Note: the PDK is modified. The flow below ran on IHP SG13G2 with a modified .lib file, in which the cells' delays, pin capacitances and power were randomly rescaled. The results are therefore not those of the original IHP SG13G2. The other PDK files (.lef, .gds, wire RC) are unchanged.

===== src/rtl/hc800_ram_bridge_pkg.sv =====
// HC800 RAM bridge shared types.
// FSM states, SDRAM lane masks and lane helpers.
package hc800_ram_bridge_pkg;

  typedef enum logic [1:0] {
    ST_IDLE   = 2'd0,
    ST_ACCESS = 2'd1,
    ST_DONE   = 2'd2
  } state_t;

  localparam logic [1:0] LANE_LO   = 2'b01;
  localparam logic [1:0] LANE_HI   = 2'b10;
  localparam logic [1:0] LANE_BOTH = 2'b11;

  function automatic logic [7:0] lane_byte(
    input logic [15:0] w,
    input logic        hi
  );
    return hi ? w[15:8] : w[7:0];
  endfunction

  function automatic logic [1:0] lane_ds(
    input logic hi
  );
    return hi ? LANE_HI : LANE_LO;
  endfunction

endpackage


===== src/rtl/hc800_ram_word_cache.sv =====
// One-word read cache for the HC800 RAM bridge.
// Tag/valid/word storage with hit compare and byte-lane update.
module hc800_ram_word_cache #(
  parameter int TAG_W = 20
) (
  input  logic             i_clk,
  input  logic             i_rst,
  input  logic             i_inval,
  input  logic [TAG_W-1:0] i_look_tag,
  output logic             o_hit,
  output logic [15:0]      o_word,
  input  logic             i_fill,
  input  logic [TAG_W-1:0] i_fill_tag,
  input  logic [15:0]      i_fill_word,
  input  logic             i_wr,
  input  logic [TAG_W-1:0] i_wr_tag,
  input  logic             i_wr_hi,
  input  logic [7:0]       i_wr_byte
);

  logic             r_valid;
  logic [TAG_W-1:0] r_tag;
  logic [15:0]      r_word;
  logic             w_wr_hit;

  assign w_wr_hit = i_wr && r_valid && (r_tag == i_wr_tag);
  assign o_hit    = r_valid && (r_tag == i_look_tag);
  assign o_word   = r_word;

  // Invalidate beats a fill landing on the same edge.
  always_ff @(posedge i_clk or posedge i_rst) begin
    if (i_rst) begin
      r_valid <= 1'b0;
      r_tag   <= '0;
      r_word  <= '0;
    end else begin
      if (i_inval)
        r_valid <= 1'b0;
      else if (i_fill)
        r_valid <= 1'b1;
      if (i_fill) begin
        r_tag  <= i_fill_tag;
        r_word <= i_fill_word;
      end else if (w_wr_hit) begin
        if (i_wr_hi)
          r_word[15:8] <= i_wr_byte;
        else
          r_word[7:0]  <= i_wr_byte;
      end
    end
  end

endmodule


===== src/rtl/hc800_ram_bridge.sv =====
// HC800 8-bit RAM bus to 16-bit SDRAM bridge.
// Fixed-latency strobes, ready pulse and a one-word read cache.
module hc800_ram_bridge
  import hc800_ram_bridge_pkg::*;
#(
  parameter int ADDR_W     = 21,
  parameter int SD_LATENCY = 4
) (
  input  logic              clk_sys,
  input  logic              reset,
  input  logic              bus_enable,
  input  logic              bus_write,
  input  logic [ADDR_W-1:0] bus_address,
  input  logic [7:0]        bus_wdata,
  output logic [7:0]        bus_rdata,
  output logic              bus_ready,
  input  logic              cache_inval,
  output logic [ADDR_W-2:0] sd_addr,
  output logic [15:0]       sd_din,
  output logic              sd_we,
  output logic              sd_oe,
  output logic [1:0]        sd_ds,
  input  logic [15:0]       sd_dout
);

  localparam int CW = $clog2(SD_LATENCY + 1);
  localparam logic [CW-1:0] CNT_LOAD = CW'(SD_LATENCY - 1);

  state_t            r_state;
  state_t            w_state_nx;
  logic [CW-1:0]     r_cnt;
  logic [ADDR_W-2:0] r_addr;
  logic              r_lane;
  logic              r_wr;
  logic [7:0]        r_wdata;
  logic              r_oe;
  logic              r_we;
  logic [1:0]        r_ds;
  logic [7:0]        r_rdata;

  logic              w_hit;
  logic [15:0]       w_cword;
  logic              w_hit_acc;
  logic              w_miss_acc;
  logic              w_finish;
  logic [ADDR_W-2:0] w_tag;

  assign w_tag = bus_address[ADDR_W-1:1];

  hc800_ram_word_cache #(
    .TAG_W (ADDR_W-1)
  ) u_cache (
    .i_clk       (clk_sys),
    .i_rst       (reset),
    .i_inval     (cache_inval),
    .i_look_tag  (w_tag),
    .o_hit       (w_hit),
    .o_word      (w_cword),
    .i_fill      (w_finish && !r_wr),
    .i_fill_tag  (r_addr),
    .i_fill_word (sd_dout),
    .i_wr        (w_finish && r_wr),
    .i_wr_tag    (r_addr),
    .i_wr_hi     (r_lane),
    .i_wr_byte   (r_wdata)
  );

  always_ff @(posedge clk_sys or posedge reset) begin
    if (reset)
      r_state <= ST_IDLE;
    else
      r_state <= w_state_nx;
  end

  always_comb begin
    w_state_nx = r_state;
    w_hit_acc  = 1'b0;
    w_miss_acc = 1'b0;
    w_finish   = 1'b0;
    case (r_state)
      ST_IDLE: begin
        if (bus_enable) begin
          if (!bus_write && w_hit) begin
            w_hit_acc  = 1'b1;
            w_state_nx = ST_DONE;
          end else begin
            w_miss_acc = 1'b1;
            w_state_nx = ST_ACCESS;
          end
        end
      end
      ST_ACCESS: begin
        if (r_cnt == '0) begin
          w_finish   = 1'b1;
          w_state_nx = ST_DONE;
        end
      end
      ST_DONE:  w_state_nx = ST_IDLE;
      default:  w_state_nx = ST_IDLE;
    endcase
  end

  // Strobes are latched at accept so ACCESS never follows live bus pins.
  always_ff @(posedge clk_sys or posedge reset) begin
    if (reset) begin
      r_cnt   <= '0;
      r_addr  <= '0;
      r_lane  <= 1'b0;
      r_wr    <= 1'b0;
      r_wdata <= '0;
      r_oe    <= 1'b0;
      r_we    <= 1'b0;
      r_ds    <= '0;
    end else if (w_miss_acc) begin
      r_cnt   <= CNT_LOAD;
      r_addr  <= w_tag;
      r_lane  <= bus_address[0];
      r_wr    <= bus_write;
      r_wdata <= bus_wdata;
      r_oe    <= 1'b1;
      r_we    <= bus_write;
      r_ds    <= bus_write ? lane_ds(bus_address[0]) : LANE_BOTH;
    end else if (w_finish) begin
      r_oe <= 1'b0;
      r_we <= 1'b0;
      r_ds <= '0;
    end else if (r_state == ST_ACCESS) begin
      r_cnt <= r_cnt - CW'(1);
    end
  end

  // Idle bus reads back zero so several slaves can be OR-ed together.
  always_ff @(posedge clk_sys or posedge reset) begin
    if (reset)
      r_rdata <= '0;
    else if (!bus_enable)
      r_rdata <= '0;
    else if (w_hit_acc)
      r_rdata <= lane_byte(w_cword, bus_address[0]);
    else if (w_finish && !r_wr)
      r_rdata <= lane_byte(sd_dout, r_lane);
  end

  assign bus_rdata = r_rdata;
  assign bus_ready = (r_state == ST_DONE);
  assign sd_addr   = r_addr;
  assign sd_din    = {r_wdata, r_wdata};
  assign sd_we     = r_we;
  assign sd_oe     = r_oe;
  assign sd_ds     = r_ds;

endmodule


===== config.mk =====
export PLATFORM = ihp-sg13g2
export DESIGN_NAME = hc800_ram_bridge
export DESIGN_NICKNAME = d
export VERILOG_FILES = /design/src/rtl/hc800_ram_bridge_pkg.sv /design/src/rtl/hc800_ram_word_cache.sv /design/src/rtl/hc800_ram_bridge.sv
export SDC_FILE = /design/constraint.sdc
export NUM_CORES = 1
export LEC_CHECK = 0
export ABC_AREA = 1
export BUFFER_PORTS_ARGS = -buffer_cell sg13g2_buf_2
export CORE_ASPECT_RATIO = 0.7
export CORE_MARGIN = 20
export CORE_UTILIZATION = 60
export CTS_BUF_LIST = sg13g2_buf_16
export CTS_CLUSTER_SIZE = 7
export DETAILED_ROUTE_END_ITERATION = 12
export GPL_ROUTABILITY_DRIVEN = 0
export LIB_FILES = /design/modified/sg13g2_stdcell_typ_1p20V_25C.lib
export PLACE_DENSITY = 0.87
export SYNTH_ARGS = -nofsm -noshare
export SYNTH_HDL_FRONTEND = slang
export SYNTH_HIERARCHICAL = 1
export SYNTH_SLANG_ARGS = --single-unit

===== constraint.sdc =====
create_clock -name clk_sys -period 7.36 [get_ports clk_sys]
set_clock_uncertainty 0.2 [all_clocks]
set_input_delay 1.104 -clock clk_sys [delete_from_list [all_inputs] [get_ports clk_sys]]
set_output_delay 1.104 -clock clk_sys [all_outputs]
set_load 0.03 [all_outputs]

===== ihp-sg13g2_excerpts/config.mk =====
# Some lines of ihp-sg13g2/config.mk
# The design's config.mk overrides what is set with ?=.
export DONT_USE_CELLS += \
sg13g2_lgcp_1 \
sg13g2_sighold \
sg13g2_slgcp_1 \
sg13g2_dfrbp_2
export MIN_ROUTING_LAYER    ?= Metal2
export MAX_ROUTING_LAYER    ?= Metal5

===== ihp-sg13g2_excerpts/tech.lef =====
# Some lines of ihp-sg13g2/lef/sg13g2_tech.lef
LAYER Metal1
  TYPE ROUTING ;
  DIRECTION HORIZONTAL ;
  PITCH 0.42 ;
  WIDTH 0.16 ;
END Metal1
LAYER Metal2
  TYPE ROUTING ;
  DIRECTION VERTICAL ;
  PITCH 0.48 ;
  WIDTH 0.20 ;
END Metal2
LAYER Metal3
  TYPE ROUTING ;
  DIRECTION HORIZONTAL ;
  PITCH 0.42 ;
  WIDTH 0.20 ;
END Metal3
LAYER Metal4
  TYPE ROUTING ;
  DIRECTION VERTICAL ;
  PITCH 0.48 ;
  WIDTH 0.20 ;
END Metal4
LAYER Metal5
  TYPE ROUTING ;
  DIRECTION HORIZONTAL ;
  PITCH 0.42 ;
  WIDTH 0.20 ;
END Metal5
# Some lines of ihp-sg13g2/lef/sg13g2_stdcell.lef
SITE CoreSite
  CLASS CORE ;
  SIZE 0.48 BY 3.78 ;
END CoreSite

===== ihp-sg13g2_excerpts/setRC.tcl =====
# Some lines of ihp-sg13g2/setRC.tcl
# kohm/um and pF/um, for estimates until the routed wires are extracted.
set_layer_rc -layer Metal2 -resistance 2.53519E-03 -capacitance 1.69121E-04
set_layer_rc -layer Metal3 -resistance 1.54329E-03 -capacitance 1.82832E-04
set_layer_rc -layer Metal4 -resistance 6.31424E-04 -capacitance 1.66454E-04
set_layer_rc -layer Metal5 -resistance 6.84051E-04 -capacitance 8.57431E-05
set_wire_rc -signal -resistance 2.07259E-03 -capacitance 1.73072E-04
set_wire_rc -clock -resistance 2.48603E-03 -capacitance 1.44812E-04

===== ihp-sg13g2_excerpts/modified/cells.lib =====
/* modified .lib (not the original values) */
/* An excerpt, not the whole library; the values are the modified ones that the flow read. It holds,
   for a selection of cell families, the type with the most instances after synthesis (run 1). Some
   cells of the worst setup path after layout (run 1) are included. Some of that path's arcs have
   their delay table, with only the index points near the path's slews and loads. Of an arc's
   conditions, only those that set its delay on the path are kept. Further tables are examples, with
   their first few index points only. Other cells, attributes and tables are omitted. */
/* /design/modified/sg13g2_stdcell_typ_1p20V_25C.lib (modified) */
library (sg13g2_stdcell_typ_1p20V_25C) {
  delay_model : table_lookup;
  capacitive_load_unit (1,pf);
  leakage_power_unit : "1pW";
  time_unit : "1ns";
  voltage_unit : "1V";
  input_threshold_pct_fall : 50;
  input_threshold_pct_rise : 50;
  nom_voltage : 1.2;
  output_threshold_pct_fall : 50;
  output_threshold_pct_rise : 50;
  slew_lower_threshold_pct_fall : 20;
  slew_lower_threshold_pct_rise : 20;
  slew_upper_threshold_pct_fall : 80;
  slew_upper_threshold_pct_rise : 80;
  power_lut_template (POWER_7x7ds1) {
    variable_1 : input_transition_time;
    variable_2 : total_output_net_capacitance;
  }
  lu_table_template (TIMING_DELAY_7x7ds1) {
    variable_1 : input_net_transition;
    variable_2 : total_output_net_capacitance;
  }
  power_lut_template (passive_POWER_7x1ds1) {
    variable_1 : input_transition_time;
  }
  cell (sg13g2_a21oi_1) {
    area : 9.072;
    cell_leakage_power : 80.1339;
    pin (Y) {
      direction : "output";
      function : "!((A1*A2)+B1)";
    }
    pin (A1) {
      direction : "input";
      capacitance : 0.00298378;
    }
    pin (A2) {
      direction : "input";
      capacitance : 0.003019;
    }
    pin (B1) {
      direction : "input";
      capacitance : 0.00284951;
    }
  }
  cell (sg13g2_a22oi_1) {
    area : 10.8486;
    pin (Y) {
      direction : "output";
      function : "!((A1*A2)+(B1*B2))";
      timing () {
        related_pin : "B2";
        timing_sense : negative_unate;
        timing_type : combinational;
        when : "(A1 * !A2)";
        cell_rise (TIMING_DELAY_7x7ds1) {
          index_1 ("0.0186, 0.0966");
          index_2 ("0.001, 0.0234, 0.039");
          values ( \
            "0.0791804, 0.293693, 0.439568", \
            "0.124284, 0.350978, 0.497418" \
          );
        }
      }
    }
    pin (A1) {
      direction : "input";
      capacitance : 0.00307257;
    }
    pin (A2) {
      direction : "input";
      capacitance : 0.00306473;
    }
    pin (B1) {
      direction : "input";
      capacitance : 0.00300749;
    }
    pin (B2) {
      direction : "input";
      capacitance : 0.00298524;
    }
  }
  cell (sg13g2_and2_1) {
    area : 9.072;
    cell_leakage_power : 104.584;
    pin (X) {
      direction : "output";
      function : "(A*B)";
      timing () {
        related_pin : "B";
        timing_sense : positive_unate;
        timing_type : combinational;
        cell_rise (TIMING_DELAY_7x7ds1) {
          index_1 ("0.174, 0.3294, 0.6408");
          index_2 ("0.0234, 0.039, 0.0648");
          values ( \
            "0.216933, 0.26588, 0.346269", \
            "0.253812, 0.302672, 0.383014", \
            "0.309104, 0.357441, 0.437693" \
          );
        }
      }
    }
    pin (A) {
      direction : "input";
      capacitance : 0.00249171;
    }
    pin (B) {
      direction : "input";
      capacitance : 0.0024854;
    }
  }
  cell (sg13g2_buf_1) {
    area : 7.2576;
    cell_leakage_power : 93.7694;
    pin (X) {
      direction : "output";
      function : "A";
    }
    pin (A) {
      direction : "input";
      capacitance : 0.00242183;
    }
  }
  cell (sg13g2_buf_2) {
    area : 9.072;
    pin (X) {
      direction : "output";
      function : "A";
      timing () {
        related_pin : "A";
        timing_sense : positive_unate;
        timing_type : combinational;
        cell_rise (TIMING_DELAY_7x7ds1) {
          index_1 ("0.0186, 0.0966");
          index_2 ("0.001, 0.0468");
          values ( \
            "0.0740102, 0.166587", \
            "0.123431, 0.217434" \
          );
        }
      }
    }
    pin (A) {
      direction : "input";
      capacitance : 0.00280261;
    }
  }
  cell (sg13g2_dfrbpq_1) {
    area : 48.9888;
    cell_leakage_power : 459.464;
    pin (Q) {
      direction : "output";
      function : "IQ";
      timing () {
        related_pin : "CLK";
        timing_sense : non_unate;
        timing_type : rising_edge;
        cell_rise (TIMING_DELAY_7x7ds1) {
          index_1 ("0.0186, 0.0966");
          index_2 ("0.001, 0.0234");
          values ( \
            "0.24072, 0.341196", \
            "0.29858, 0.399941" \
          );
        }
      }
    }
    pin (CLK) {
      direction : "input";
      capacitance : 0.00384986;
      internal_power () {
        rise_power (passive_POWER_7x1ds1) {
          index_1 ("0.0186, 0.0966, 0.174");
          values ( \
            "0.00916884, 0.00884821, 0.00887013" \
          );
        }
      }
    }
    pin (D) {
      direction : "input";
      capacitance : 0.00197327;
    }
    pin (RESET_B) {
      direction : "input";
      capacitance : 0.00707046;
    }
    ff (IQ,IQN) {
      clear : "RESET_B'";
      clocked_on : "CLK";
      next_state : "D";
    }
  }
  cell (sg13g2_inv_1) {
    area : 5.4432;
    cell_leakage_power : 53.5527;
    pin (Y) {
      direction : "output";
      function : "!(A)";
      timing () {
        related_pin : "A";
        timing_sense : negative_unate;
        timing_type : combinational;
        cell_fall (TIMING_DELAY_7x7ds1) {
          index_1 ("0.0186, 0.0966, 0.174");
          index_2 ("0.001, 0.0234");
          values ( \
            "0.0357908, 0.129867", \
            "0.0714316, 0.21213", \
            "0.0907322, 0.273411" \
          );
        }
      }
    }
    pin (A) {
      direction : "input";
      capacitance : 0.00384238;
    }
  }
  cell (sg13g2_mux2_1) {
    area : 18.144;
    cell_leakage_power : 234.022;
    pin (X) {
      direction : "output";
      function : "(!S*A0)+(S*A1)";
      timing () {
        related_pin : "A0";
        timing_sense : positive_unate;
        timing_type : combinational;
        cell_rise (TIMING_DELAY_7x7ds1) {
          index_1 ("0.0186, 0.0966");
          index_2 ("0.001, 0.0234");
          values ( \
            "0.0855388, 0.162", \
            "0.12399, 0.200812" \
          );
        }
      }
      internal_power () {
        related_pin : "S";
        rise_power (POWER_7x7ds1) {
          index_1 ("0.0186, 0.0966");
          index_2 ("0.001, 0.0234, 0.039");
          values ( \
            "0.00907677, 0.00945737, 0.00948487", \
            "0.00898543, 0.00934673, 0.00940513" \
          );
        }
      }
    }
    pin (A0) {
      direction : "input";
      capacitance : 0.00330885;
    }
    pin (A1) {
      direction : "input";
      capacitance : 0.00343269;
    }
    pin (S) {
      direction : "input";
      capacitance : 0.00600987;
    }
  }
  cell (sg13g2_nand2_1) {
    area : 7.2576;
    cell_leakage_power : 55.247;
    pin (Y) {
      direction : "output";
      function : "!(A*B)";
    }
    pin (A) {
      direction : "input";
      capacitance : 0.00294365;
    }
    pin (B) {
      direction : "input";
      capacitance : 0.00303768;
    }
  }
  cell (sg13g2_nand3_1) {
    area : 9.072;
    pin (Y) {
      direction : "output";
      function : "!(A*B*C)";
      timing () {
        related_pin : "B";
        timing_sense : negative_unate;
        timing_type : combinational;
        cell_fall (TIMING_DELAY_7x7ds1) {
          index_1 ("0.3294, 0.6408");
          index_2 ("0.001, 0.0234");
          values ( \
            "0.230716, 0.595457", \
            "0.292507, 0.76368" \
          );
        }
      }
    }
    pin (A) {
      direction : "input";
      capacitance : 0.00293737;
    }
    pin (B) {
      direction : "input";
      capacitance : 0.00306968;
    }
    pin (C) {
      direction : "input";
      capacitance : 0.00303875;
    }
  }
  cell (sg13g2_nor2_1) {
    area : 7.2576;
    cell_leakage_power : 94.5328;
    pin (Y) {
      direction : "output";
      function : "!(A+B)";
      timing () {
        related_pin : "B";
        timing_sense : negative_unate;
        timing_type : combinational;
        cell_rise (TIMING_DELAY_7x7ds1) {
          index_1 ("0.0966, 0.174, 0.3294, 0.6408");
          index_2 ("0.001, 0.0234");
          values ( \
            "0.103223, 0.359643", \
            "0.125093, 0.418515", \
            "0.15494, 0.521913", \
            "0.195121, 0.677306" \
          );
        }
      }
    }
    pin (A) {
      direction : "input";
      capacitance : 0.00301027;
    }
    pin (B) {
      direction : "input";
      capacitance : 0.00288987;
    }
  }
  cell (sg13g2_o21ai_1) {
    area : 9.072;
    cell_leakage_power : 154.501;
    pin (Y) {
      direction : "output";
      function : "!((A1+A2)*B1)";
      timing () {
        related_pin : "A2";
        timing_sense : negative_unate;
        timing_type : combinational;
        cell_rise (TIMING_DELAY_7x7ds1) {
          index_1 ("0.0966, 0.174");
          index_2 ("0.001, 0.0234, 0.039");
          values ( \
            "0.109872, 0.31499, 0.449645", \
            "0.135678, 0.358494, 0.493696" \
          );
        }
      }
      internal_power () {
        related_pin : "B1";
        rise_power (POWER_7x7ds1) {
          index_1 ("0.0186, 0.0966");
          index_2 ("0.001, 0.0234");
          values ( \
            "0.00155353, 0.00202463", \
            "0.00141284, 0.00180812" \
          );
        }
      }
    }
    pin (A1) {
      direction : "input";
      capacitance : 0.00364127;
    }
    pin (A2) {
      direction : "input";
      capacitance : 0.00360785;
    }
    pin (B1) {
      direction : "input";
      capacitance : 0.0034664;
    }
  }
  cell (sg13g2_or3_1) {
    area : 12.7008;
    cell_leakage_power : 84.1269;
    pin (X) {
      direction : "output";
      function : "(A+B+C)";
      timing () {
        related_pin : "A";
        timing_sense : positive_unate;
        timing_type : combinational;
        cell_rise (TIMING_DELAY_7x7ds1) {
          index_1 ("0.0186, 0.0966, 0.174");
          index_2 ("0.001, 0.0234, 0.039");
          values ( \
            "0.075531, 0.15467, 0.205811", \
            "0.123367, 0.202968, 0.254062", \
            "0.15589, 0.236768, 0.287818" \
          );
        }
      }
    }
    pin (A) {
      direction : "input";
      capacitance : 0.00300931;
    }
    pin (B) {
      direction : "input";
      capacitance : 0.00293205;
    }
    pin (C) {
      direction : "input";
      capacitance : 0.00278757;
    }
  }
  cell (sg13g2_xnor2_1) {
    area : 14.5152;
    cell_leakage_power : 163.604;
    pin (Y) {
      direction : "output";
      function : "!(A^B)";
      timing () {
        related_pin : "A";
        timing_sense : non_unate;
        timing_type : combinational;
        cell_rise (TIMING_DELAY_7x7ds1) {
          index_1 ("0.0186, 0.0966");
          index_2 ("0.001, 0.0234, 0.039");
          values ( \
            "0.104984, 0.359781, 0.53335", \
            "0.15814, 0.421865, 0.596136" \
          );
        }
      }
    }
    pin (A) {
      direction : "input";
      capacitance : 0.00601532;
    }
    pin (B) {
      direction : "input";
      capacitance : 0.00544449;
    }
  }
}

# results with the modified .lib
# After elaboration in Yosys (flattened, before gate mapping)
# Cells that the tools add are included.
[totals]
register_bits = 84
latchBits = 0
mem_bits_rw = 0
romBits = 0
input_bits = 50
wordCells = 76
memories = 0
[op_classes]
add_sub_neg = 1
mul = 0
n_div = 0
order_cmp = 0
n_eq_ne = 9
shift = 0
n_mux = 33
bitwise_logic = 0
n_reduce_logical = 19
[op_table]
columns = ["op", "count"]
rows = [
  ["$mux W8", 7],
  ["$eq A20 B20 Y1", 2],
  ["$mux W16", 2],
  ["$mux W2", 7],
  ["$mux W1", 13],
  ["$reduce_bool A2 Y1", 5],
  ["$mux W3", 3],
  ["$reduce_and A2 Y1", 4],
  ["$logic_and A1 B1 Y1", 6],
  ["$ne A2 B2 Y1 const B", 3],
  ["$pmux W2 S2", 1],
  ["$logic_not A3 Y1", 1],
  ["$ne A3 B1 Y1 const B", 1],
  ["$sub A3 B1 Y3 const B", 1],
  ["$eq A2 B1 Y1 const B", 1],
  ["$eq A2 B2 Y1 const B", 1],
  ["$logic_not A1 Y1", 2],
  ["$logic_not A2 Y1", 1],
  ["$ne A2 B1 Y1 const B", 1],
]

# Longest topological paths before layout
# Gate-level depths: netlist (run 1).
[logic_depth]
ltp_word = 8
depth_mapped = 14

# Hierarchy
# The synthesis (run 1) kept the hierarchy.
[by_module_without_submodules]
columns = ["mod", "instances", "cells_per_inst", "area_each_um2", "seq_area_each_um2"]
rows = [
  ["hc800_ram_bridge", 1, 219, 4243.9, 2302.5],
  ["hc800_ram_word_cache", 1, 312, 4241.9, 1812.6],
]

# Worst setup path before layout (run 1)
# Ideal clock, no wire load.
[synth_path]
path_type = "in2reg"
start = "in bus_address[1]"
end = "reg r_rdata[2] (netlist: bus_rdata[2])"
setup_ns = 0.212
t_arrival_ns = 3.088
t_required_ns = 6.948
path_slack_ns = 3.860
cell_stages = 11
path_buffers = 1
path_cell_list = "xnor2_1 nand3_1 nor4_1 nand3_1 nor2_1 nand2_2 o21ai_1 buf_2 nor2b_1 nor2_1 o21ai_1"
[synth_between]
elab_chain_len = 8
[synth_rtl]
columns = ["item", "line", "text"]
rows = [
  ["start, declared", "hc800_ram_bridge.sv:13", "input logic [ADDR_W-1:0] bus_address,"],
  ["$eq A20 B20 Y1 *", "hc800_ram_word_cache.sv:27", "assign o_hit = r_valid && (r_tag == i_look_tag);"],
  ["$logic_and A1 B1 Y1 *", "hc800_ram_word_cache.sv:27", ""],
  ["net w_hit", "hc800_ram_bridge.sv:41", "logic w_hit;"],
  ["$logic_and A1 B1 Y1 *", "hc800_ram_bridge.sv:83", "if (!bus_write && w_hit) begin"],
  ["$mux W1 *", "hc800_ram_bridge.sv:83", ""],
  ["$mux W1 *", "hc800_ram_bridge.sv:82", "if (bus_enable) begin"],
  ["$mux W1 *", "hc800_ram_bridge.sv:80", "case (r_state)"],
  ["$mux W8", "hc800_ram_bridge.sv:138", "else if (w_hit_acc)"],
  ["$mux W8", "hc800_ram_bridge.sv:136", "else if (!bus_enable)"],
  ["end signal, assigned", "hc800_ram_bridge.sv:139", "r_rdata <= lane_byte(w_cword, bus_address[0]);"],
  ["end signal, assigned", "hc800_ram_bridge.sv:141", "r_rdata <= lane_byte(sd_dout, r_lane);"],
  ["end, declared", "hc800_ram_bridge.sv:39", "logic [7:0] r_rdata;"],
]
# Mark *: on every way through the listed nets, which the timed path passes. The rest lies on a longest branch.
# A chain may end at the register's enable or synchronous reset.

# Final worst setup path (run 1)
[layout_path]
start = "in bus_address[17]"
end = "reg r_ds[0] (netlist: sd_ds[0])"
[layout_between]
elab_chain_len = 7
[layout_rtl]
columns = ["item", "line", "text"]
rows = [
  ["$eq A20 B20 Y1 *", "hc800_ram_word_cache.sv:27", ""],
  ["$logic_and A1 B1 Y1 *", "hc800_ram_word_cache.sv:27", ""],
  ["net w_hit", "hc800_ram_bridge.sv:41", ""],
  ["$logic_and A1 B1 Y1 *", "hc800_ram_bridge.sv:83", ""],
  ["$mux W1 *", "hc800_ram_bridge.sv:83", ""],
  ["$mux W1 *", "hc800_ram_bridge.sv:82", ""],
  ["$mux W1 *", "hc800_ram_bridge.sv:80", ""],
  ["$mux W2 or $reduce_bool A2 Y1 (tied branches)", "--", ""],
  ["end signal, assigned", "hc800_ram_bridge.sv:122", "r_ds <= bus_write ? lane_ds(bus_address[0]) : LANE_BOTH;"],
  ["end, declared", "hc800_ram_bridge.sv:38", "logic [1:0] r_ds;"],
]
# Marked as above.

# Cells and area after synthesis (run 1), for the excerpt's cell types
[synth_cell_usage]
columns = ["lib_cell", "count", "total_area_um2"]
rows = [
  ["o21ai_1", 105, 952.6],
  ["dfrbpq_1", 84, 4115.1],
  ["inv_1", 73, 397.4],
  ["nand2_1", 44, 319.3],
  ["mux2_1", 38, 689.5],
  ["and2_1", 24, 217.7],
  ["nor2_1", 23, 166.9],
  ["buf_1", 16, 116.1],
  ["or3_1", 11, 139.7],
  ["a21oi_1", 11, 99.8],
  ["xnor2_1", 9, 130.6],
  ["buf_2", 6, 54.4],
  ["a22oi_1", 5, 54.2],
  ["nand3_1", 3, 27.2],
  ["types not in the excerpt (20)", 79, 1005.2],
  ["total", 531, 8485.8],
]

# Slew, load and delay along the final worst setup path (run 1)
# With extracted wires. A load is pins plus wire; the timer also models wire resistance, so a delay can differ from the table's value at that load.
[layout_path_start]
path_type = "in2reg"
port_arrival_ns = 1.1040
[layout_path_arcs]
columns = ["lib_cell", "arc", "edge_in_out", "input_wire_delay_ns", "input_transition_ns", "fanout", "load_pF", "cell_delay_ns", "out_arrival_ns"]
rows = [
  ["buf_2", "A -> X", "rise -> rise", 0.0000, 0.0001, 3, 0.0160, 0.0924, 1.1964],
  ["inv_1", "A -> Y", "rise -> fall", 0.0002, 0.0556, 1, 0.0052, 0.0745, 1.2712],
  ["a22oi_1", "B2 -> Y", "fall -> rise", 0.0000, 0.0511, 1, 0.0076, 0.1629, 1.4342],
  ["nand2_1", "A -> Y", "rise -> fall", 0.0001, 0.1898, 1, 0.0062, 0.1925, 1.6268],
  ["nor4_1", "D -> Y", "fall -> rise", 0.0001, 0.1415, 1, 0.0138, 0.4663, 2.0932],
  ["nand3_1", "B -> Y", "rise -> fall", 0.0003, 0.5046, 1, 0.0058, 0.3572, 2.4507],
  ["nor2_1", "B -> Y", "fall -> rise", 0.0001, 0.2506, 2, 0.0150, 0.3449, 2.7957],
  ["and2_1", "B -> X", "rise -> rise", 0.0002, 0.3074, 6, 0.0303, 0.2699, 3.0658],
  ["nor2_2", "A -> Y", "rise -> fall", 0.0003, 0.1477, 7, 0.0396, 0.2417, 3.3078],
  ["buf_1", "A -> X", "fall -> fall", 0.0006, 0.1726, 6, 0.0311, 0.2380, 3.5463],
  ["buf_1", "A -> X", "fall -> fall", 0.0003, 0.1362, 7, 0.0544, 0.2929, 3.8395],
  ["inv_4", "A -> Y", "fall -> rise", 0.0006, 0.2280, 3, 0.0180, 0.1188, 3.9590],
  ["nand2_2", "A -> Y", "rise -> fall", 0.0001, 0.0997, 3, 0.0142, 0.1626, 4.1216],
  ["o21ai_1", "A2 -> Y", "fall -> rise", 0.0001, 0.1316, 1, 0.0056, 0.1652, 4.2869],
]
[layout_path_end]
t_arrival_ns = 4.2870
t_required_ns = 7.2381
path_slack_ns = 2.9511

# results with the modified .lib
==> Flow_metrics.wiki, run 1 <==
{| class="wikitable"
! Metric !! Value
|-
| Result of the run || finished, violations left
|-
| Violated checks || fanout limit
|-
| Total of hold buffers inserted after clock tree synthesis || 0
|-
| Clock Latency Late Sink || 310 ps
|-
| Final hold violation count || 0
|-
| Aggregate routed wire length || 18.6 mm
|-
| Proportion of netlist area held by the largest area contributor || 0.485
|-
| Final Slew Violations || 0
|-
| Residual DRC count || 0
|-
| Distinct cell type count after synthesis || 34
|-
| Kind of end point of the critical path || flop
|-
| Combinational family with the most area after synthesis || simple AND/OR/NAND/NOR gates
|-
| Mean routed wirelength per cell || 28.1 µm
|-
| Period utilisation layout || 0.599
|-
| Fraction of layout cells with a size suffix above 1 || 0.233
|-
| DRT iter0 DRCs || 324
|-
| Slowest stage cell on the critical path || sg13g2_nor4_1
|-
| Sw frac || 0.373
|-
| Number of input and output port buffers inserted || 98
|-
| Boundary pin count || 99
|-
| Sequential-to-total area share from yosys stat || 0.485
|-
| Part of the total power dissipated in sequential elements || 0.457
|-
| Metal4 Wirelength || 714 µm
|-
| Upper clock frequency limit || 0.227 GHz
|-
| Critical path's most frequent cell || sg13g2_buf_1
|-
| CP arrival || 4290 ps
|-
| CP startpoint kind || primary input
|-
| Setup bufs post-CTS || 0
|-
| Total routed wire length on the Metal2 layer || 9.03 mm
|-
| Post-layout worst setup margin || 2950 ps
|-
| Unrepaired setup endpoints after global routing || no
|-
| Pin slew with the least headroom to its limit || 756 ps
|-
| Most frequent cells after synthesis || 105 x sg13g2_o21ai_1, 84 x sg13g2_dfrbpq_1, 73 x sg13g2_inv_1
|-
| Synthesized netlist net count || 581
|-
| Initial core utilization || 0.634
|-
| Depth of the CTS H-tree || 4
|-
| Internal Dissipation || 1.21 mW
|-
| Largest net degree at the start of global routing || 17
|-
| Flop and latch count out of synthesis || 84
|-
| Delay of the slowest cell on the worst path || 470 ps
|-
| Synthesized-area fraction occupied by and/or/nand/nor cells || 0.166
|-
| Leakage || 310 nW
|-
| Synth-to-Final Area Change || 18.6%
|-
| Root cell of the clock tree || sg13g2_buf_16
|-
| Total power divided by cell area || 192 mW/mm²
|-
| Worst-case clock buffer depth || 2
|-
| Synthesized area per cell || 16.0 µm²
|-
| Maximum Capacitance Violations || 0
|-
| Final-layout setup total negative slack || 0 ps
|-
| Library cell with the highest instance count after synthesis || sg13g2_o21ai_1
|-
| Largest cells by area after synthesis || sg13g2_dfrbpq_1 48%, sg13g2_o21ai_1 11%, sg13g2_mux2_1 8.1%
|-
| Clock tree from TritonCTS || built
|-
| Post-synthesis instance area || 0.00849 mm²
|-
| First-pass GRT wire length || 28.2 mm
|-
| Number of global-route vias before repair || 4225
|-
| Grt total ovfl || 0
|-
| Die extent in y || 140 µm
|-
| Share of the synthesized netlist area taken by xor and xnor gates || 0.0222
|-
| Category of the most critical setup path || primary input to flop
|-
| Warnings from Yosys || 4
|-
| TritonCTS Buffers || 17
|-
| Net switching power figure || 722 µW
|-
| N_taps || 0
|-
| Overall track demand over capacity in global routing || 0.0974
|-
| Ys flop type || sg13g2_dfrbpq_1
|-
| X dimension of the die || 182 µm
|-
| Clock-pin slew reported for the worst setup and hold paths after clock tree synthesis || 40 ps
|-
| Cell chain of the critical path || buf_2 -> inv_1 -> a22oi_1 -> nand2_1 -> nor4_1 -> nand3_1 -> nor2_1 -> and2_1 -> nor2_2 -> buf_1 -> buf_1 -> inv_4 -> nand2_2 -> o21ai_1
|-
| Synthesized-area fraction occupied by ao, oa, aoi and oai cells || 0.137
|-
| Diodes inserted || 0
|-
| Max-fanout violation count || 1
|-
| Die area || 0.0254 mm²
|-
| Count of nets after finishing || 702
|-
| Antenna Violating Nets Remaining || 0
|-
| Worst Path Required || 7240 ps
|-
| Uppermost layer routed || Metal5
|-
| Number of antenna violations at the first check in global routing || 0
|-
| Detailed-route via count || 4096
|-
| Share of total power in combinational logic || 0.331
|-
| Quantity of gates resized following cts || 0
|-
| Largest vdd supply drop || 0.00231 V
|-
| Crit path buffers/inverters || 5
|-
| Site row count || 25
|-
| Number of vias per cell after detailed routing || 6.19
|-
| Half-perimeter wire length after detailed placement || 14.5 mm
|-
| Final setup fails || 0
|-
| Multiplexer share of the synthesized area || 0.0813
|-
| Dominant cell type by area after synthesis || sg13g2_dfrbpq_1
|-
| Pre-Repair DR Iteration Count || 5
|-
| Share of total power in the clock network || 0.212
|-
| CP Max Fanout || 7
|-
| Wire length on Metal3 || 8.72 mm
|-
| Family of cells with the greatest summed delay on the critical path || simple AND/OR/NAND/NOR gates
|-
| Class of the tightest hold or removal check || flop to flop
|-
| Instance count of the mapped netlist || 531
|-
| Clock period minus worst slack || 4410 ps
|-
| Clk sink count || 84
|-
| Worst relative slew slack || 0.698
|-
| Floorplan Core Area || 0.0134 mm²
|-
| Post-placement setup slack || 2850 ps
|}
-- sequential cells by signal, indices dropped and copies added, names as in the netlist, 2 cells and up --
signal,cells
r_state,2
u_cache/o_word,16
r_cnt,3
sd_addr,20
r_wdata,8
bus_rdata,8
sd_ds,2
u_cache/r_tag,20
-- cell families (layout without fill, tap and decap cells) --
group,Yosys count,after routing
AOI/OAI and AO/OA,125,125
xor gates and xnor gates,13,13
buffers and inverters,116,247
DFF,84,84
muxes,38,38
and+or+nand+nor,155,155
-- tightest hold or removal path, stage by stage (launching register included) --
cell,delay [ps]
sg13g2_dfrbpq_1,280
sg13g2_inv_1,70
sg13g2_o21ai_1,90
-- stage by stage --
step                      hold slack, ps  instances  instance area (µm²)   util  power (mW)
after floorplan                      257        531                 8490      -        1.33
after global placement               282        633                 9230  0.690        1.49
after detailed placement             287        633                 9230  0.690        1.52
after CTS                            302        662                10100  0.752        1.94
after global routing                 325        662                10100  0.752        2.03
final                                301        662                10100  0.752        1.93
-- layout by cell type (no fill, tap or decap), types with 11 or more instances in the layout --
master           instances
sg13g2_a21oi_1          11
sg13g2_o21ai_1         105
sg13g2_buf_16           17
sg13g2_nor2_1           23
sg13g2_buf_1            33
sg13g2_buf_2            98
sg13g2_or3_1            11
sg13g2_nand2_2          14
sg13g2_and2_1           24
sg13g2_inv_4            11
sg13g2_dfrbpq_1         84
sg13g2_inv_1            85
sg13g2_nand2_1          44
sg13g2_mux2_1           38
-- routing by layer --
metal	up-vias	global-route usage
Metal1	2034	-
Metal2	1882	0.229
Metal3	168	0.167
Metal4	12	0.000178
Metal5	-	0
-- power groups by stage --
stage               Sequential (mW)  Clock [mW]  Combinational (mW)
finish                        0.884       0.410               0.640
global placement              0.879           0               0.610
detailed placement            0.886           0               0.630
floorplan                     0.950           0               0.382
global route                  0.903       0.429               0.694
CTS                           0.884       0.413               0.640
-- worst paths after layout --
| path | from | end | slack (ps) | cells after the start |
|---|---|---|---|---|
| hold reg to reg | u_cache/o_word[0]$_DFFE_PP0P_ | u_cache/o_word[0]$_DFFE_PP0P_ | 300 | 2 |
| min in group asynchronous | reset | u_cache/r_valid$_DFFE_PP0P_ | 1120 | 2 |
| hold / removal | u_cache/o_word[0]$_DFFE_PP0P_ | u_cache/o_word[0]$_DFFE_PP0P_ | 300 | 2 |
| setup reg to reg | u_cache/r_tag[11]$_DFFE_PP0P_ | sd_ds[0]$_DFFE_PP0P_ | 3320 | 13 |
| max in group asynchronous | reset | r_wdata[7]$_DFFE_PP0P_ | 4370 | 5 |
| setup / recovery | bus_address[17] | sd_ds[0]$_DFFE_PP0P_ | 2950 | 14 |
-- layout make-up --
type                    count  area [µm²]
inverters                  87         539
fillers                   558        3310
clock buffers              17         771
clock inverters            12        65.3
repair buffers            131        1130
flip-flops and latches     84        4120
multi-input cells         331        3450
No activity file was read; power rests on OpenSTA's default activity.
==> run 2: changes to the inputs <==
ABC_AREA = 0   (was 1)
CORE_UTILIZATION = 56   (was 60)
PLACE_DENSITY = 0.83   (was 0.87)
clock period = 4.49 ns   (was 7.36 ns; I/O delays follow)
# results with the modified .lib
==> run 2 against run 1 <==
  * The run still ends with fanout limit unresolved
  * Core utilization fell by 2.9 points
  * Combinational power rose by 61%
  * Sequential share of layout area rose by 1.2 points
  * Sequential power rose by 64%
  * Wire length fell by 10%
  * Global-route usage fell by 0.88 points
  * Largest cell class unchanged
==> Flow_metrics.wiki, run 2 <==
{| class="wikitable"
! Metric !! Value
|-
| N_taps || 0
|-
| Mean routed wirelength per cell || 29.9 µm
|-
| Count of nets after finishing || 597
|-
| Proportion of netlist area held by the largest area contributor || 0.509
|-
| TritonCTS Buffers || 17
|-
| Worst Path Required || 4410 ps
|-
| Antenna Violating Nets Remaining || 0
|-
| CP startpoint kind || primary input
|-
| Max-fanout violation count || 1
|-
| Number of global-route vias before repair || 3861
|-
| R2R setup slack || 560 ps
|-
| Post-synthesis instance area || 0.00808 mm²
|-
| Instance count of the mapped netlist || 418
|-
| Quantity of gates resized following cts || 0
|-
| Final Slew Violations || 0
|-
| Result of the run || finished, violations left
|-
| Maximum Capacitance Violations || 0
|-
| Number of vias per cell after detailed routing || 6.51
|-
| Boundary pin count || 99
|-
| Detailed-route via count || 3625
|-
| Sw frac || 0.356
|-
| Clock-pin slew reported for the worst setup and hold paths after clock tree synthesis || 40 ps
|-
| Dominant cell type by area after synthesis || sg13g2_dfrbpq_1
|-
| Category of the most critical setup path || primary input to flop
|-
| Distinct cell type count after synthesis || 29
|-
| Internal Dissipation || 2.03 mW
|-
| Site row count || 25
|-
| Synth-to-Final Area Change || 21.1%
|-
| Half-perimeter wire length after detailed placement || 13.0 mm
|-
| Worst relative slew slack || 0.736
|-
| Total power divided by cell area || 323 mW/mm²
|-
| Pin slew with the least headroom to its limit || 662 ps
|-
| Largest net degree at the start of global routing || 17
|-
| Die extent in y || 140 µm
|-
| Grt total ovfl || 0
|-
| Class of the tightest hold or removal check || flop to flop
|-
| CP arrival || 3960 ps
|-
| Depth of the CTS H-tree || 4
|-
| Clock Latency Late Sink || 310 ps
|-
| Part of the total power dissipated in sequential elements || 0.460
|-
| Share of total power in the clock network || 0.214
|-
| Area post-placement || 0.00894 mm²
|-
| Number of input and output port buffers inserted || 98
|-
| Library cell with the highest instance count after synthesis || sg13g2_dfrbpq_1
|-
| Diodes inserted || 0
|-
| Largest vdd supply drop || 0.00389 V
|-
| Period utilisation layout || 0.899
|-
| Upper clock frequency limit || 0.248 GHz
|-
| Setup bufs post-CTS || 0
|-
| Aggregate routed wire length || 16.7 mm
|-
| Clock tree from TritonCTS || built
|-
| Fraction of layout cells with a size suffix above 1 || 0.224
|-
| Clk sink count || 84
|-
| Ys flop type || sg13g2_dfrbpq_1
|-
| First-pass GRT wire length || 25.8 mm
|-
| DRT iter0 DRCs || 243
|-
| Final-layout setup total negative slack || 0 ps
|-
| Die area || 0.0258 mm²
|-
| Synthesized area per cell || 19.3 µm²
|-
| Total of hold buffers inserted after clock tree synthesis || 0
|-
| Net switching power figure || 1.12 mW
|-
| Floorplan Core Area || 0.0135 mm²
|-
| Share of total power in combinational logic || 0.327
|-
| Initial core utilization || 0.598
|-
| X dimension of the die || 184 µm
|-
| Violated checks || fanout limit
|-
| CP Max Fanout || 8
|-
| Sequential-to-total area share from yosys stat || 0.509
|-
| Final hold violation count || 0
|-
| Most frequent cells after synthesis || 84 x sg13g2_dfrbpq_1, 64 x sg13g2_mux2_1, 28 x sg13g2_nand2b_1
|-
| Unrepaired setup endpoints after global routing || no
|-
| Root cell of the clock tree || sg13g2_buf_16
|-
| Commonest non-fill, non-tap cells in the layout || 101 x sg13g2_buf_2, 84 x sg13g2_dfrbpq_1, 64 x sg13g2_mux2_1, 44 x sg13g2_buf_1, 28 x sg13g2_nand2b_1
|-
| Overall track demand over capacity in global routing || 0.0886
|-
| Final setup fails || 0
|-
| Flop and latch count out of synthesis || 84
|-
| Residual DRC count || 0
|-
| Worst-case clock buffer depth || 2
|-
| Leakage || 340 nW
|-
| Pre-Repair DR Iteration Count || 4
|-
| Number of antenna violations at the first check in global routing || 0
|-
| Commonest non-fill, non-tap cell in the layout || sg13g2_buf_2
|-
| Largest cells by area after synthesis || sg13g2_dfrbpq_1 51%, sg13g2_mux2_1 14%, sg13g2_xnor2_1 4.9%
|-
| Warnings from Yosys || 4
|-
| Final non-filler cell area || 0.00978 mm²
|-
| Fillers || 575
|-
| Kind of end point of the critical path || flop
|-
| Synthesized netlist net count || 468
|-
| Clock period minus worst slack || 4040 ps
|}
==> run 2: changes by cell type after synthesis, moves of 22 or more <==
cell and change:
sg13g2_o21ai_1 -82, sg13g2_mux2_1 +26, sg13g2_inv_1 -68, sg13g2_nand3_1 +23, sg13g2_nand2_1 -22
==> run 2: worst max-delay path, cell delays in order <==
cell and delay, ps:
sg13g2_buf_2 90, sg13g2_xor2_1 210, sg13g2_nor4_1 420, sg13g2_nand4_1 400
sg13g2_nor4_1 360, sg13g2_buf_1 250, sg13g2_nor2b_1 350, sg13g2_nand3b_1 400
sg13g2_buf_1 300, sg13g2_buf_2 280, sg13g2_mux2_1 230
==> run 2: logic make-up (layout without fill, tap and decap cells) <==
logic type                Yosys count  in the layout  synth area share
AOI/OAI and AO/OA                  42             42            0.0509
xor gates and xnor gates           35             35            0.0629
buffers and inverters              42            181            0.0541
muxes                              65             65             0.146
DFF                                84             84             0.509
and+or+nand+nor                   150            150             0.176
==> run 2: cell type report <==
cell class	count	area [µm²]	area share
sequential	84	4120	0.421
clock inverter	12	65.3	0.00668
multi-input combinational	292	3530	0.360
inverter	6	45.4	0.00464
clock buffer	17	771	0.0788
timing repair buffer	146	1260	0.129
==> run 2: final timing paths <==
path,from,to,cells after the start
max,bus_address[16],sd_addr[1]$_DFFE_PP0P_,11
min,sd_we$_DFFE_PP0P_,sd_we$_DFFE_PP0P_,2
max reg2reg,u_cache/r_tag[15]$_DFFE_PP0P_,sd_addr[1]$_DFFE_PP0P_,10
min reg2reg,sd_we$_DFFE_PP0P_,sd_we$_DFFE_PP0P_,2
max in group asynchronous,reset,sd_addr[10]$_DFFE_PP0P_,4
min in group asynchronous,reset,u_cache/o_word[7]$_DFFE_PP0P_,2
==> run 2: per-stage QoR <==
| stage | setup WS (ps) | total power [mW] | utilization | hold WS, ps | std cells |
|---|---|---|---|---|---|
| floorplan | 974 | 2.17 | - | 266 | 418 |
| global placement | 331 | 2.43 | 0.662 | 285 | 528 |
| global route | 156 | 3.30 | 0.724 | 311 | 557 |
| finish | 452 | 3.16 | 0.724 | 295 | 557 |
| detailed placement | 229 | 2.48 | 0.662 | 265 | 528 |
| CTS | 503 | 3.16 | 0.724 | 282 | 557 |
==> run 2: power groups by stage <==
stage               logic, mW  registers (mW)  clock network (mW)
floorplan               0.637            1.54                   0
global placement        0.992            1.44                   0
detailed placement       1.02            1.46                   0
CTS                      1.03            1.45               0.680
global route             1.12            1.48               0.707
finish                   1.03            1.45               0.674
==> run 2: metal layers <==
metal / GRT usage / routed length (µm) / part of all wire / vias up
Metal5: 0 / 0 / 0 / -
Metal4: 0 / 593 / 0.036 / 0
Metal3: 0.148 / 7730 / 0.46 / 107
Metal2: 0.214 / 8350 / 0.50 / 1695
Metal1: - / - / - / 1823
==> run 3: changes to the inputs <==
REMOVE_ABC_BUFFERS = 1   (was unset)
# results with the modified .lib
==> run 3 against run 2 <==
  * Global-route usage increased by 0.10 points
  * Sequential share of layout area unchanged
  * Worst setup slack improved by 28 ps
  * Largest power group unchanged
  * The run still ends with fanout limit unresolved
==> Flow_metrics.wiki, run 3 (synthesis results as in run 2) <==
{| class="wikitable"
! Metric !! Value
|-
| Post-layout worst setup margin || 479 ps
|-
| Metal4 Wirelength || 565 µm
|-
| Capturing element of the worst setup path || r_wdata[1]$_DFFE_PP0P_
|-
| Cell chain of the critical path || buf_2 -> xor2_1 -> nor4_1 -> nand4_1 -> nor4_1 -> nor2b_1 -> nand3b_1 -> buf_1 -> buf_2 -> mux2_1
|-
| Total of hold buffers inserted after clock tree synthesis || 0
|-
| Reg2reg start || u_cache/r_tag[15]$_DFFE_PP0P_
|-
| Number of antenna violations at the first check in global routing || 0
|-
| Logic depth of the worst register-to-register path || 9
|-
| Leakage || 344 nW
|-
| Synth-to-Final Area Change || 21.1%
|-
| Count of nets after finishing || 596
|-
| Clock Latency Late Sink || 300 ps
|-
| Clock tree from TritonCTS || built
|-
| Non-filler instance count after layout || 556
|-
| CP arrival || 3930 ps
|-
| Pre-Repair DR Iteration Count || 4
|-
| Category of the most critical setup path || primary input to flop
|-
| Root cell of the clock tree || sg13g2_buf_16
|-
| Unrepaired setup endpoints after global routing || no
|-
| DRT iter0 DRCs || 292
|-
| Commonest non-fill, non-tap cell in the layout || sg13g2_buf_2
|-
| Maximum Capacitance Violations || 0
|-
| Setup bufs post-CTS || 0
|-
| Worst Path Required || 4410 ps
|-
| Residual DRC count || 0
|-
| Overall track demand over capacity in global routing || 0.0896
|-
| Floorplan Core Area || 0.0135 mm²
|-
| Slowest stage cell on the critical path || sg13g2_nor4_1
|-
| N_taps || 0
|-
| Kind of end point of the critical path || flop
|-
| Total power divided by cell area || 325 mW/mm²
|-
| TritonCTS Buffers || 17
|-
| Power, Total || 3.18 mW
|-
| Half-perimeter wire length after detailed placement || 13.6 mm
|-
| Minimum hold slack || 277 ps
|-
| Delay of the slowest cell on the worst path || 560 ps
|-
| Clk sink count || 84
|-
| Quantity of gates resized following cts || 0
|-
| Placed insts || 527
|-
| Final hold violation count || 0
|-
| Antenna Violating Nets Remaining || 0
|-
| R2R setup slack || 560 ps
|-
| Post-placement setup slack || 125 ps
|-
| Worst relative slew slack || 0.673
|-
| Initial core utilization || 0.598
|-
| Result of the run || finished, violations left
|-
| Largest vdd supply drop || 0.00319 V
|-
| Aggregate routed wire length || 17.1 mm
|-
| Fraction of layout cells with a size suffix above 1 || 0.227
|-
| Reg-to-Reg End || r_wdata[1]$_DFFE_PP0P_
|-
| Number of global-route vias before repair || 3767
|-
| CP Max Fanout || 8
|-
| Site row count || 25
|-
| Detailed-route via count || 3581
|-
| Boundary pin count || 99
|-
| Worst-case clock buffer depth || 2
|-
| Diodes inserted || 0
|-
| Total routed wire length on the Metal2 layer || 8.64 mm
|-
| Mean routed wirelength per cell || 30.8 µm
|-
| Final standard cell utilization of the core || 0.724
|-
| Number of input and output port buffers inserted || 98
|-
| Max-fanout violation count || 1
|-
| Violated checks || fanout limit
|-
| Wire length on Metal3 || 7.93 mm
|-
| Commonest non-fill, non-tap cells in the layout || 101 x sg13g2_buf_2, 84 x sg13g2_dfrbpq_1, 64 x sg13g2_mux2_1, 42 x sg13g2_buf_1, 28 x sg13g2_nand2b_1
|-
| Depth of the CTS H-tree || 4
|-
| Largest net degree at the start of global routing || 17
|-
| X dimension of the die || 184 µm
|-
| Class of the tightest hold or removal check || flop to flop
|-
| CP startpoint kind || primary input
|-
| Die area || 0.0258 mm²
|-
| Final setup fails || 0
|-
| First-pass GRT wire length || 26.2 mm
|-
| Upper clock frequency limit || 0.249 GHz
|-
| Period utilisation layout || 0.893
|-
| Grt total ovfl || 0
|-
| Final Slew Violations || 0
|-
| Number of vias per cell after detailed routing || 6.44
|-
| Clock period minus worst slack || 4010 ps
|-
| Launching element of the worst setup path || bus_address[16]
|-
| Pin slew with the least headroom to its limit || 820 ps
|-
| Clock-pin slew reported for the worst setup and hold paths after clock tree synthesis || 40 ps
|-
| Die extent in y || 140 µm
|}
run 3: routing by layer:
layer,part of all wire,track usage,vias up
Metal1,-,-,1825
Metal2,0.50,0.218,1642
Metal3,0.46,0.148,114
Metal4,0.033,0.000353,0
Metal5,0,0,-
run 3: worst max-delay path: cells and delay by family:
family,cells,cell delay (ps)
mux,1,220
simple gates,5,2220
buf+inv,3,610
xor+xnor,1,210
run 3: area by class of cell:
class | count | area, µm²
flip-flops and latches | 84 | 4120
fillers | 571 | 3740
multi-input cells | 292 | 3530
repair buffers | 145 | 1260
clock buffers | 17 | 771
clock inverters | 12 | 65.3
inverters | 6 | 45.4
run 3: per-stage QoR:
step / setup TNS, ps / area (µm²)
after detailed placement: 0 / 8940
after global placement: 0 / 8940
after floorplan: -12520 / 7690
after global routing: 0 / 9780
after CTS: 0 / 9780
final: 0 / 9780
run 3: worst min-delay path by stage:
| stage | from | to | slack (ps) | cells after the start |
|---|---|---|---|---|
| detailed placement | sd_we$_DFFE_PP0P_ | sd_we$_DFFE_PP0P_ | 260 | 2 |
| finish | sd_we$_DFFE_PP0P_ | sd_we$_DFFE_PP0P_ | 280 | 2 |
| floorplan | r_wr$_DFFE_PP0P_ | r_wr$_DFFE_PP0P_ | 270 | 2 |
| CTS | sd_we$_DFFE_PP0P_ | sd_we$_DFFE_PP0P_ | 280 | 2 |
| global placement | sd_we$_DFFE_PP0P_ | sd_we$_DFFE_PP0P_ | 270 | 2 |
| global route | sd_we$_DFFE_PP0P_ | sd_we$_DFFE_PP0P_ | 310 | 2 |
run 3: power by group:
group	total (mW)	internal (mW)	switching, mW
clock	0.671	0.385	0.286
sequential	1.46	1.23	0.228
combinational	1.05	0.422	0.625
total	3.18	2.04	1.14
